--- src/rtl/mul_arbiter.sv ---
// mul_arbiter: two-requester round-robin front end for a shared
// floating-point multiplier.
//
// The arbiter picks one requester, captures that requester's operands and
// hands them to the multiplier. It then waits up to TIMEOUT cycles for
// mul_done and returns either the product or a zero error response. The
// 32-bit operands and the product pass through unmodified.
//
// Parameters
//   TIMEOUT    maximum WAIT cycles allowed for mul_done before the
//              transaction is aborted with resp_err=1.
//
// Ports
//   clk        rising-edge clock
//   rst        synchronous active-high reset
//   req[1:0]   per-requester request, held until the matching ack
//   req_op1_0, req_op2_0   requester 0 operands
//   req_op1_1, req_op2_1   requester 1 operands
//   ack[1:0]   one-hot, one-cycle grant pulse (ISSUE cycle)
//   resp_valid one-cycle result strobe (RESP cycle)
//   resp_id    owner of the current/last result
//   resp_data  product, or zero after a timeout
//   resp_err   set when the last transaction timed out
//   mul_start  one-cycle multiplier start pulse (ISSUE cycle)
//   mul_op1, mul_op2       operands held for the multiplier
//   mul_done   multiplier completion, only honoured in WAIT
//   mul_result multiplier product, valid with mul_done
//   busy       high whenever the arbiter is not IDLE
module mul_arbiter #(
  parameter int TIMEOUT = 64
) (
  input  logic        clk,
  input  logic        rst,
  input  logic [1:0]  req,
  input  logic [31:0] req_op1_0,
  input  logic [31:0] req_op2_0,
  input  logic [31:0] req_op1_1,
  input  logic [31:0] req_op2_1,
  output logic [1:0]  ack,
  output logic        resp_valid,
  output logic        resp_id,
  output logic [31:0] resp_data,
  output logic        resp_err,
  output logic        mul_start,
  output logic [31:0] mul_op1,
  output logic [31:0] mul_op2,
  input  logic        mul_done,
  input  logic [31:0] mul_result,
  output logic        busy
);

  localparam int DATA_W = 32;

  // Timer only has to reach TIMEOUT-1; it is compared before incrementing,
  // so it never wraps.
  localparam int TMR_W = (TIMEOUT > 1) ? $clog2(TIMEOUT) : 1;
  localparam logic [TMR_W-1:0] TMR_LAST = TMR_W'(TIMEOUT - 1);

  typedef enum logic [1:0] {
    IDLE  = 2'd0,
    ISSUE = 2'd1,
    WAIT  = 2'd2,
    RESP  = 2'd3
  } state_t;

  state_t            state;
  logic              last_grant;
  logic              id;
  logic [TMR_W-1:0]  timer;
  logic [DATA_W-1:0] op1_q;
  logic [DATA_W-1:0] op2_q;
  logic              win_id;

  // On a tie the requester that was not served last wins; a sole requester
  // always wins.
  always_comb begin
    win_id = 1'b0;
    if (req == 2'b11) begin
      win_id = ~last_grant;
    end else begin
      win_id = req[1];
    end
  end

  always_ff @(posedge clk) begin
    if (rst) begin
      state      <= IDLE;
      last_grant <= 1'b1;
      id         <= 1'b0;
      timer      <= '0;
      op1_q      <= '0;
      op2_q      <= '0;
      ack        <= 2'b00;
      mul_start  <= 1'b0;
      resp_valid <= 1'b0;
      resp_id    <= 1'b0;
      resp_data  <= '0;
      resp_err   <= 1'b0;
    end else begin
      // Pulse outputs default low; each is raised only on the transition
      // into the state that owns it.
      ack        <= 2'b00;
      mul_start  <= 1'b0;
      resp_valid <= 1'b0;
      case (state)
        IDLE: begin
          if (|req) begin
            id        <= win_id;
            op1_q     <= win_id ? req_op1_1 : req_op1_0;
            op2_q     <= win_id ? req_op2_1 : req_op2_0;
            ack       <= win_id ? 2'b10 : 2'b01;
            mul_start <= 1'b1;
            state     <= ISSUE;
          end
        end
        ISSUE: begin
          timer <= '0;
          state <= WAIT;
        end
        WAIT: begin
          // mul_done takes priority over a timeout in the same cycle.
          if (mul_done) begin
            resp_data  <= mul_result;
            resp_err   <= 1'b0;
            resp_id    <= id;
            resp_valid <= 1'b1;
            state      <= RESP;
          end else if (timer == TMR_LAST) begin
            resp_data  <= '0;
            resp_err   <= 1'b1;
            resp_id    <= id;
            resp_valid <= 1'b1;
            state      <= RESP;
          end else begin
            timer <= timer + TMR_W'(1);
          end
        end
        RESP: begin
          last_grant <= id;
          state      <= IDLE;
        end
        default: begin
          state <= IDLE;
        end
      endcase
    end
  end

  assign mul_op1 = op1_q;
  assign mul_op2 = op2_q;
  assign busy    = (state != IDLE);

endmodule
--- config.mk ---
export PLATFORM = ihp-sg13g2
export DESIGN_NAME = mul_arbiter
export DESIGN_NICKNAME = d
export VERILOG_FILES = /design/src/rtl/mul_arbiter.sv
export SDC_FILE = /design/constraint.sdc
export NUM_CORES = 1
export LEC_CHECK = 0
export ABC_CLOCK_PERIOD_IN_PS = 1200
export BUFFER_PORTS_ARGS = -buffer_cell sg13g2_buf_2
export CORE_UTILIZATION = 44
export CTS_CLUSTER_DIAMETER = 40
export CTS_CLUSTER_SIZE = 7
export DETAILED_ROUTE_END_ITERATION = 12
export GPL_TIMING_DRIVEN = 0
export PLACE_DENSITY = 0.75
export SETUP_SLACK_MARGIN = 0.05
export SYNTH_ARGS = -nofsm -noshare
export SYNTH_HDL_FRONTEND = slang
export SYNTH_SLANG_ARGS = --single-unit
--- constraint.sdc ---
create_clock -name clk -period 1.2 [get_ports clk]
set_input_delay 0.24 -clock clk [delete_from_list [all_inputs] [get_ports clk]]
set_output_delay 0.24 -clock clk [all_outputs]
set_load 0.1 [all_outputs]
Word-level counts from Yosys, hierarchy flattened

Index checks and enable logic that the tools add are counted.

Register bits after elaboration: 112
Latch bits: 0
RAM bits: 0
Memory bits (read-only): 0
Input bits: 165
Memories: 0

$add $sub $neg: 1
Multipliers: 0
Div/mod/pow operators: 0
Magnitude comparators: 0
Equal/unequal tests: 9
Shift-type cells: 0
Muxes and demuxes: 20
Bitwise operators: 4
Reduce and logical (&&, ||, !) cells: 12

Operator list:

| cell                | number |
|---|---|
| $mux 32             | 4 |
| $mux 6              | 2 |
| $pmux 6 s2          | 1 |
| $mux 1              | 8 |
| $mux 2              | 4 |
| $pmux 2 s4          | 1 |
| $add 6x1->6 const B | 1 |
| $eq 2x2->1 const B  | 3 |
| $eq 6x6->1 const B  | 1 |
| $ne 2x2->1 const B  | 3 |
| $reduce_and 2->1    | 3 |
| $reduce_bool 2->1   | 3 |
| $reduce_or 2->1     | 3 |
| $not 1->1           | 4 |
| $ne 3x3->1 const B  | 1 |
| $reduce_and 3->1    | 1 |
| $reduce_or 3->1     | 1 |
| $eq 2x1->1 const B  | 1 |
| $logic_not 2->1     | 1 |

Logic depth before layout (Yosys ltp)

Gate-level depths: netlist of the first run.

Depth in word-level cells: 4
Gate-level depth with buffers: 8
Gate-level depth less buffers: 4

Worst setup path before layout of the first run

OpenSTA, ideal clock, no wires.

Kind: input -> register
Start point: in req[1]
End point: reg op1_q[10] (netlist: mul_op1[10])
Library setup time: 119 ps
Arrival time: 894 ps
Data required time: 1,081 ps
Slack: 188 ps
Stages: 6
Buffers on the path: 2
Path through: inv_1 -> a21oi_2 -> buf_8 -> buf_2 -> mux2_1 -> a21o_1

Longest elaborated chain between the ends: 3
Elaborated cells on any way between the ends: 5
Those cells by class: eq/ne (1); mux (2); reduce/logical (2)

Ends and longest elaborated chain:

| element              | RTL line | source |
|---|---|---|
| from (decl)          | 34       | `input logic [1:0] req,` |
| $eq 2x2->1           | 78       | `if (req == 2'b11) begin` |
| $mux 1               | 78       |  |
| $mux 32              | 109      | `op1_q <= win_id ? req_op1_1 : req_op1_0;` |
| to (signal assigned) | 109      |  |
| to (decl)            | 70       | `logic [DATA_W-1:0] op1_q;` |

Several ways; a longest one is shown, not always the timed one.
A chain may end at the register's enable or synchronous reset.

Worst setup path in the final report of the first run

Start point: reg state[1]
End point: reg resp_data[8]

Longest elaborated chain between the ends: 2

Ends and longest elaborated chain:

| element                           | RTL line | source |
|---|---|---|
| from (decl)                       | 66       | `state_t state;` |
| from (signal assigned)            | 87       | `state <= IDLE;` |
| from (signal assigned)            | 113      | `state <= ISSUE;` |
| from (signal assigned)            | 118      | `state <= WAIT;` |
| $eq 2x2->1                        | 105      | `case (state)` |
| $reduce_and 2->1 (no source line) | -        |  |
| to (signal assigned)              | 123      | `resp_data <= mul_result;` |
| to (decl)                         | 42       | `output logic [31:0] resp_data,` |

No other way between the ends.

==> results of run 1 <==
placed cells by master, fill, tap and decap left out, drive strengths merged:
cell and count:
buf 369, tiehi 112, dfrbpq 112, and2 67
mux2 65, a21o 65, a21oi 40, nand2 39
nand3 34, inv 7, o21ai 6, nor2 6
nor3 5, nand3b 4, or2 3, nor2b 3
and4 2, nor4 2, nand4 1, or4 1
or3 1, and3 1
final cells by class:
type / count / share of cell area, %
flip-flops and latches: 112 / 37.0
multi-input cells: 345 / 26.6
repair buffers: 310 / 20.8
tie cells: 112 / 5.49
clock buffers: 17 / 5.06
plain buffers: 42 / 4.70
inverters: 7 / 0.269
synth_stat cells (all sizes together), types with 2 or more instances:
library cell | instances | share of area (%)
a21o | 65 | 8.2
a21oi | 40 | 3.8
and2 | 67 | 6.0
and4 | 2 | 0.29
buf | 42 | 5.9
dfrbpq | 112 | 54
inv | 7 | 0.38
mux2 | 65 | 12
nand2 | 39 | 2.8
nand3 | 34 | 3.1
nand3b | 4 | 0.50
nor2 | 6 | 0.50
nor2b | 3 | 0.31
nor3 | 5 | 0.45
nor4 | 2 | 0.22
o21ai | 6 | 0.54
or2 | 3 | 0.27
state kept, by name, summed over array words and instances, names as in the netlist:
| name | cells |
|---|---|
| resp_id | 1 |
| timer | 6 |
| last_grant | 1 |
| ack | 2 |
| mul_op2 | 32 |
| mul_op1 | 32 |
| resp_data | 32 |
| state | 2 |
| id | 1 |
| mul_start | 1 |
| resp_err | 1 |
| resp_valid | 1 |
report_power, final:
part	total [mW]	switching, mW	internal, mW
Clock	3.00	1.01	1.99
Sequential	5.58	0.101	5.48
Combinational	2.48	1.63	0.849
Total	11.1	2.74	8.32
critical path, stage by stage, from the launching register on:
cell,delay [ns]
dfrbpq_1,0.18
buf_8,0.08
nor2b_2,0.10
nand2_1,0.05
buf_4,0.11
buf_4,0.10
buf_2,0.12
nand3_1,0.12
a21oi_1,0.11
kinds of logic (layout without fill, tap and decap cells):
logic type,Yosys count,count (layout)
flops,112,112
compound gates,111,111
buf+inv,49,376
mux,65,65
simple gates,169,169
other cells,1,112
repair_timing:
action,4_1_cts,5_1_grt
resized for setup,36,43
pin swaps,1,7
setup buffers,4,5
gates cloned,0,0
hold endpoints to repair,0,0
setup endpoints to repair,70,81
metal layers:
layer	global-route usage (%)	wire length [µm]
Metal2	23.7	13900
Metal4	0	222
Metal3	15.0	10900
Metal5	0	12
stage by stage:
| step | utilization [%] | TNS (ns) | power (mW) | cells |
|---|---|---|---|---|
| final | 66.7 | 0 | 11.1 | 945 |
| after global routing | 66.7 | 0 | 11.4 | 945 |
| after CTS | 65.0 | 0 | 11.0 | 940 |
| after detailed placement | 60.9 | -14.57 | 7.92 | 919 |
| after global placement | 59.8 | -0.379 | 7.86 | 884 |
| after floorplan | - | 0 | 7.27 | 618 |
final timing paths:
path	start	end	slack, ns
worst min register to register	resp_data[2]	resp_data[2]	0.30
worst max register to register	state[1]	resp_data[8]	0.09
worst max-delay path	state[1]	resp_data[8]	0.09
worst min-delay path	mul_result[0]	resp_data[0]	0.11
==> metrics.csv, run 1 <==
metric,value,unit
status,"complete, but fails checks",
violations,fanout limit,
fill_cells,1081,
synth_xor_xnor_area_share,0,%
io_pins,268,
cts_tree,built,
overflow,0,
clk_latency,0.30,ns
dp_hpwl,20.7,mm
skew,0.0117,ns
drive_above_1_share,37.8,%
core_area,22200,µm²
root_buffer,buf_8,
dpl_cell_area,13500,µm²
synth_cell_types,28,
register_area,5490,µm²
layout_min_cycle_time,1.11,ns
first_global_vias,5296,
crit_fanout,8,
synth-compound-area-share,12.5,%
portBuffers,266,
whs,0.112,ns
max_cap_violations,0,
synthSimpleGateAreaFrac,15.0,%
antenna_found_initial,0,
fin_nets,1112,
slew-limit-headroom,90.6,%
crit_type,reg2reg,
drc_errors,0,
ys_dominant_reg_cell,dfrbpq_1,
maxSlewViolCount,0,
die_w,186,µm
max_slew.worst_pin.slew,0.237,ns
diodes,0,
wirelength,25.1,mm
die_area,34700,µm²
hold_class,in2reg,
htreeDepth,4,
ant_nets,0,
fmax,904,MHz
vias,4879,
cts.sinks,112,
syn_area,10100,µm²
fin_crit_sh,92.1,%
synth_seq_cells,112,
path_clk_slew,0.03,ns
grt_max_degree,17,
avgRoutedWirePerCell,26.5,µm
hold_viol,0,
power_per_cell_area,746,nW/µm²
taps,0,
num_rows,39,
syn_area_per_cell,19.9,µm²
setup_viol,0,
gp_congestion,0.598,
end_kind,flop,
ys_warn_count,1,
initialDrtViolationCount,211,
ctsHoldBuffers,0,
peakVddDrop,0.0245,V
leakagePower,583,nW
stdcell_area,14800,µm²
synthMuxAreaShare,11.7,%
first_pass_iters,4,
grtUsageTotal,9.47,%
vias_per_cell,5.16,
start_util,45.3,%
syn_to_final_growth,47.2,%
finalWorstSetupSlack,0.0944,ns
worstHoldPathCells,3,
die_height,186,µm
worst_setup_path_start_kind,flop,
drv_fanout,1,
multi_input_comb_area,3950,µm²
ys_seq_area_share,54.5,%
pre_cts_ws,-0.489,ns
grt_pass1_wl,37.0,mm
r2r_cells,8,
synth_comb_area_leader,simple AND/OR/NAND/NOR gates,
crit_required,1.36,ns
syn_inst,507,
clock_path_buffers,2,
arrival,1.27,ns
cts_made_buffers,17,
grt_setup_unrepaired,yes,
No activity file was read; power rests on OpenSTA's default activity.
==> run 2, diff against run 1 <==
--- a/config.mk
+++ b/config.mk
@@ -5,6 +5,7 @@
 export SDC_FILE = /design/constraint.sdc
 export NUM_CORES = 1
 export LEC_CHECK = 0
+export ABC_AREA = 1
 export ABC_CLOCK_PERIOD_IN_PS = 1200
 export BUFFER_PORTS_ARGS = -buffer_cell sg13g2_buf_2
 export CORE_UTILIZATION = 44
@@ -12,7 +13,7 @@
 export CTS_CLUSTER_SIZE = 7
 export DETAILED_ROUTE_END_ITERATION = 12
 export GPL_TIMING_DRIVEN = 0
-export PLACE_DENSITY = 0.75
+export PLACE_DENSITY = 0.77
 export SETUP_SLACK_MARGIN = 0.05
 export SYNTH_ARGS = -nofsm -noshare
 export SYNTH_HDL_FRONTEND = slang
==> metrics.csv, run 2 <==
metric,value,unit,change
syn_inst,506,,-0.20%
status,"complete, but fails checks",,
max_slew.worst_pin.slew,0.269,ns,+0.0325 ns
synth_cell_types,21,,-25%
ys_warn_count,1,,unchanged
crit_type,reg2reg,,
ys_dominant_reg_cell,dfrbpq_1,,
ys_seq_area_share,62.6,%,+8.1 points
fin_crit_sh,105,%,+13 points
mostFrequentLayoutCell,buf_2,,
dr_wl_metal3,11.6,mm,+6.2%
crit_required,1.36,ns,about the same
violations,"fanout limit, setup timing",,
io_pins,268,,unchanged
grt_setup_unrepaired,yes,,
grt_pass1_wl,36.7,mm,-0.80%
cts_made_buffers,17,,unchanged
slew-limit-headroom,89.3,%,-1.3 points
seqPwrFrac,50.2,%,-0.2 points
p_int,8.29,mW,-0.28%
arrival,1.41,ns,+0.14 ns
skew,0.0103,ns,-0.00134 ns
power_per_cell_area,731,nW/µm²,-2.0%
first_global_vias,5081,,-4.1%
cp_cell_sequence,buf_2 > buf_8 > inv_8 > nor2_2 > buf_1 > buf_2 > nand3_1 > nand2_2 > nand2_1 > a21oi_1,,
first_pass_iters,5,,+1
wl_metal4,1.05,mm,+370%
mostFrequentLayoutCells,"287 x buf_2, 112 x tiehi, 108 x dfrbpq_1, 74 x inv_1, 68 x o21ai_1",,
vias,5211,,+6.8%
yosysMostFrequentCell,dfrbpq_1,,
path_buf_inv,5,,+1
p_comb_share,22.3,%,about the same
drive_above_1_share,43.5,%,+5.7 points
cts_tree,built,,
p_clk_share,27.4,%,+0.2 points
grt_max_degree,17,,unchanged
max_cap_violations,0,,unchanged
antenna_found_initial,0,,unchanged
syn_area,8770,µm²,-13%
switchingPower,2.80,mW,+2.2%
crit_top_cell,buf_2,,
root_buffer,buf_8,,
leakagePower,390,nW,-33%
yosys-top-cells-count,"112 x dfrbpq_1, 80 x nand2_1, 76 x inv_1",,
die_w,176,µm,-5.4%
fin_nets,1168,,+5.0%
layout_min_cycle_time,1.26,ns,+0.150 ns
syn_area_per_cell,17.3,µm²,-13%
drv_fanout,1,,unchanged
yosys-top-cells-area,"dfrbpq_1 63%, a22oi_1 7.9%, o21ai_1 7.0%",,
clk_latency,0.30,ns,about the same
maxSlewViolCount,0,,unchanged
peakVddDrop,0.0132,V,-46%
clock_path_buffers,2,,unchanged
start_util,45.8,%,+0.52 points
wirelength,27.9,mm,+11%
ant_nets,0,,unchanged
worst_setup_path_start_kind,flop,,
synth_top_area_cell,dfrbpq_1,,
whs,0.105,ns,-0.00669 ns
tns,-1.21,ns,-1.21 ns
vias_per_cell,5.21,,+0.83%
grtUsageTotal,10.7,%,+1.2 points
die_area,31000,µm²,-11%
end_kind,flop,,
cts.sinks,112,,unchanged
portBuffers,266,,unchanged
ctsHoldBuffers,0,,unchanged
crit_family,simple AND/OR/NAND/NOR gates,,
setup_viol,47,,+47
synth_top_area_share,62.6,%,+8.1 points
initialDrtViolationCount,280,,+33%
dp_hpwl,19.4,mm,-6.2%
finalWorstSetupSlack,-0.0560,ns,-0.150 ns
max_stage_delay,0.19,ns,about the same
taps,0,,unchanged
slowest_stage,dfrbpq_2,,
num_rows,36,,-7.7%
hold_viol,0,,unchanged
overflow,0,,unchanged
sw_frac_of_total,25.2,%,+0.47 points
diodes,0,,unchanged
synth_seq_cells,112,,unchanged
crit_fanout,5,,-3
drc_errors,0,,unchanged
gp_congestion,0.617,,+3.2%
syn_to_final_growth,73.0,%,
avgRoutedWirePerCell,27.9,µm,+5.1%
path_clk_slew,0.03,ns,about the same
hold_class,in2reg,,
fmax,796,MHz,-12%
htreeDepth,4,,unchanged
die_height,176,µm,-5.4%
metal2_length,15.2,mm,+9.7%
core_area,19100,µm²,-14%
run 2: area by class of cell:
class | instances | area, µm²
multi-input combinational | 283 | 2820
timing repair buffer | 367 | 4100
tie | 112 | 813
clock buffer | 17 | 749
inverter | 79 | 488
fill | 770 | 3960
buffer | 31 | 709
sequential | 112 | 5490
run 2: final timing paths:
path | start | slack, ns | depth (start not counted) | endpoint
setup / recovery | state[1] | -0.06 | 10 | timer[4]
hold / removal | req_op1_0[0] | 0.11 | 3 | mul_op1[0]
setup reg to reg | state[1] | -0.06 | 10 | timer[4]
hold reg to reg | resp_data[12] | 0.30 | 2 | resp_data[12]
run 2: kinds of logic (layout without fill, tap and decap cells):
| logic type | after synthesis | count (layout) | share of synthesized area (%) |
|---|---|---|---|
| other | 1 | 112 | 0.0828 |
| flip-flops | 112 | 112 | 62.6 |
| AO/OA/AOI/OAI | 174 | 174 | 19.3 |
| AND/OR/NAND/NOR | 109 | 109 | 9.60 |
| buffers and inverters | 110 | 494 | 8.44 |
run 2: power by group through the flow:
stage	Combinational [mW]	Clock (mW)	Sequential [mW]
2_1_floorplan	0.384	0	6.58
3_3_place_gp	1.89	0	5.60
3_5_place_dp	1.94	0	5.61
4_1_cts	2.15	3.06	5.56
5_1_grt	2.58	3.22	5.59
6_report	2.48	3.04	5.57
run 2: tightest hold or removal path: stages:
cell	delay, ns
buf_2	0.06
inv_1	0.03
o21ai_1	0.05
run 2: through the flow:
stage | instances | area (µm²) | worst slack (ns) | util, % | power, mW
after floorplan | 617 | 9580 | 0.128 | - | 6.96
after global placement | 883 | 12000 | -0.227 | 62.6 | 7.49
after detailed placement | 914 | 12200 | -0.557 | 63.8 | 7.55
after CTS | 977 | 14000 | 0.00153 | 73.2 | 10.8
after global routing | 1001 | 15200 | -0.163 | 79.3 | 11.4
final | 1001 | 15200 | -0.0560 | 79.3 | 11.1
run 2: layer usage:
layer / global-route usage (%) / share of wire, % / vias to the layer above
Metal1: - / - / 2667
Metal4: 0.175 / 3.8 / 0
Metal2: 27.3 / 55 / 2396
Metal5: 0 / 0 / -
Metal3: 16.5 / 42 / 148
run 2: what timing repair did:
item | 4_1_cts | 5_1_grt
endpoints found under the hold margin | 0 | 0
gates resized for setup | 98 | 134
pin swaps | 19 | 55
setup endpoints to repair | 101 | 105
setup buffers | 48 | 31
==> run 3, diff against run 2 <==
--- a/config.mk
+++ b/config.mk
@@ -13,8 +13,9 @@
 export CTS_CLUSTER_SIZE = 7
 export DETAILED_ROUTE_END_ITERATION = 12
 export GPL_TIMING_DRIVEN = 0
-export PLACE_DENSITY = 0.77
+export PLACE_DENSITY = 0.88
 export SETUP_SLACK_MARGIN = 0.05
+export SLEW_MARGIN = 0
 export SYNTH_ARGS = -nofsm -noshare
 export SYNTH_HDL_FRONTEND = slang
 export SYNTH_SLANG_ARGS = --single-unit
==> metrics.csv, run 3 (synthesized netlist as in run 2, its figures left out) <==
metric,value,unit,change
status,"complete, but fails checks",,
drv_fanout,1,,unchanged
mostFrequentLayoutCell,buf_2,,
layout_min_cycle_time,1.25,ns,-0.00613 ns
overflow,0,,unchanged
maxSlewViolCount,0,,unchanged
gp_congestion,0.631,,+2.1%
max_cap_violations,0,,unchanged
crit_fanout,5,,unchanged
clk_latency,0.29,ns,about the same
tns,-0.303,ns,+0.906 ns
crit_required,1.36,ns,about the same
syn_to_final_growth,68.6,%,
grtUsageTotal,11.3,%,+0.64 points
fin_crit_sh,104,%,-0.51 points
grt_setup_unrepaired,yes,,
avgRoutedWirePerCell,28.6,µm,+2.5%
diodes,0,,unchanged
finalWorstSetupSlack,-0.0499,ns,+0.00613 ns
vias,5304,,+1.8%
crit_type,reg2reg,,
max_slew.worst_pin.slew,0.265,ns,-0.00448 ns
grt_max_degree,17,,unchanged
portBuffers,266,,unchanged
initialDrtViolationCount,335,,+20%
end_kind,flop,,
cts_tree,built,,
mostFrequentLayoutCells,"275 x buf_2, 112 x tiehi, 106 x dfrbpq_1, 74 x inv_1, 68 x o21ai_1",,
die_height,176,µm,unchanged
stdcell_area,14800,µm²,-2.5%
cts_made_buffers,17,,unchanged
io_pins,268,,unchanged
first_pass_iters,5,,unchanged
arrival,1.41,ns,about the same
hold_class,in2reg,,
worst_setup_path_start_kind,flop,,
dp_hpwl,20.4,mm,+5.1%
htreeDepth,4,,unchanged
leakagePower,414,nW,+6.0%
taps,0,,unchanged
peakVddDrop,0.00767,V,-42%
vias_per_cell,5.37,,+3.1%
violations,"fanout limit, setup timing",,
fin_nets,1155,,-1.1%
root_buffer,buf_8,,
setup_viol,15,,-68%
path_clk_slew,0.03,ns,about the same
fmax,800,MHz,+0.49%
core_area,19100,µm²,unchanged
drive_above_1_share,41.7,%,-1.8 points
dpl_cell_area,12200,µm²,unchanged
ant_nets,0,,unchanged
antenna_found_initial,0,,unchanged
grt_pass1_wl,39.1,mm,+6.4%
cts.sinks,112,,unchanged
die_w,176,µm,unchanged
die_area,31000,µm²,unchanged
skew,0.00369,ns,-0.00664 ns
hold_viol,0,,unchanged
power_per_cell_area,747,nW/µm²,+2.1%
clock_path_buffers,2,,unchanged
first_global_vias,5228,,+2.9%
ctsHoldBuffers,0,,unchanged
slew-limit-headroom,89.4,%,+0.18 points
drc_errors,0,,unchanged
start_util,45.8,%,unchanged
wirelength,28.3,mm,+1.2%
num_rows,36,,unchanged
## run 3: cell count changes in the layout (fill, tap and decap cells not counted), sizes merged
cell / change
buf: -13
## run 3: area by class of cell
type / instances / area, µm²
buffer: 31 / 640
clock buffer: 17 / 749
fill: 772 / 4350
inverter: 79 / 454
multi-input combinational: 283 / 2770
sequential: 112 / 5500
tie: 112 / 813
timing repair buffer: 354 / 3860
## run 3: worst max-delay path: stages (launching register included)
cell	delay, ns
dfrbpq_2	0.19
nor2_2	0.07
o21ai_1	0.07
buf_4	0.10
nor2_2	0.07
and2_1	0.12
buf_8	0.09
buf_16	0.07
buf_16	0.07
buf_2	0.09
buf_16	0.08
a22oi_1	0.06
o21ai_1	0.06
## run 3: metal layers
layer / part of all wire (%) / GRT usage (%) / wire length (µm)
Metal2: 55 / 29.6 / 15400
Metal3: 41 / 17.0 / 11600
Metal4: 4.1 / 0.146 / 1160
Metal5: 0.032 / 0 / 9
## run 3: power by group
group | switching, mW | internal [mW] | total [mW]
clock network | 1.06 | 1.99 | 3.06
registers | 0.121 | 5.46 | 5.58
logic | 1.63 | 0.769 | 2.40
## run 3: worst paths after layout
check	startpoint	to	slack [ns]	cells after the start
max	state[0]	mul_op2[11]	-0.05	12
max reg2reg	state[0]	mul_op2[11]	-0.05	12
min	req_op1_1[12]	mul_op1[12]	0.12	3
min reg2reg	resp_data[17]	resp_data[17]	0.30	2
## run 3: stage by stage
stage / util (%) / cells / setup slack [ns] / power, mW / hold slack, ns
floorplan: - / 617 / 0.128 / 6.96 / 0.270
global placement: 62.6 / 883 / -0.191 / 7.48 / 0.280
detailed placement: 63.8 / 914 / -0.436 / 7.56 / 0.292
CTS: 73.0 / 971 / 0.0102 / 10.8 / 0.101
global route: 77.3 / 988 / -0.115 / 11.3 / 0.105
finish: 77.3 / 988 / -0.0499 / 11.0 / 0.121
## run 3: repair_timing
| action | CTS | global route |
|---|---|---|
| pin swaps | 15 | 38 |
| endpoints found under the setup margin | 101 | 96 |
| resized for setup | 105 | 89 |
| gates cloned | 0 | 0 |
| setup buffers | 42 | 21 |
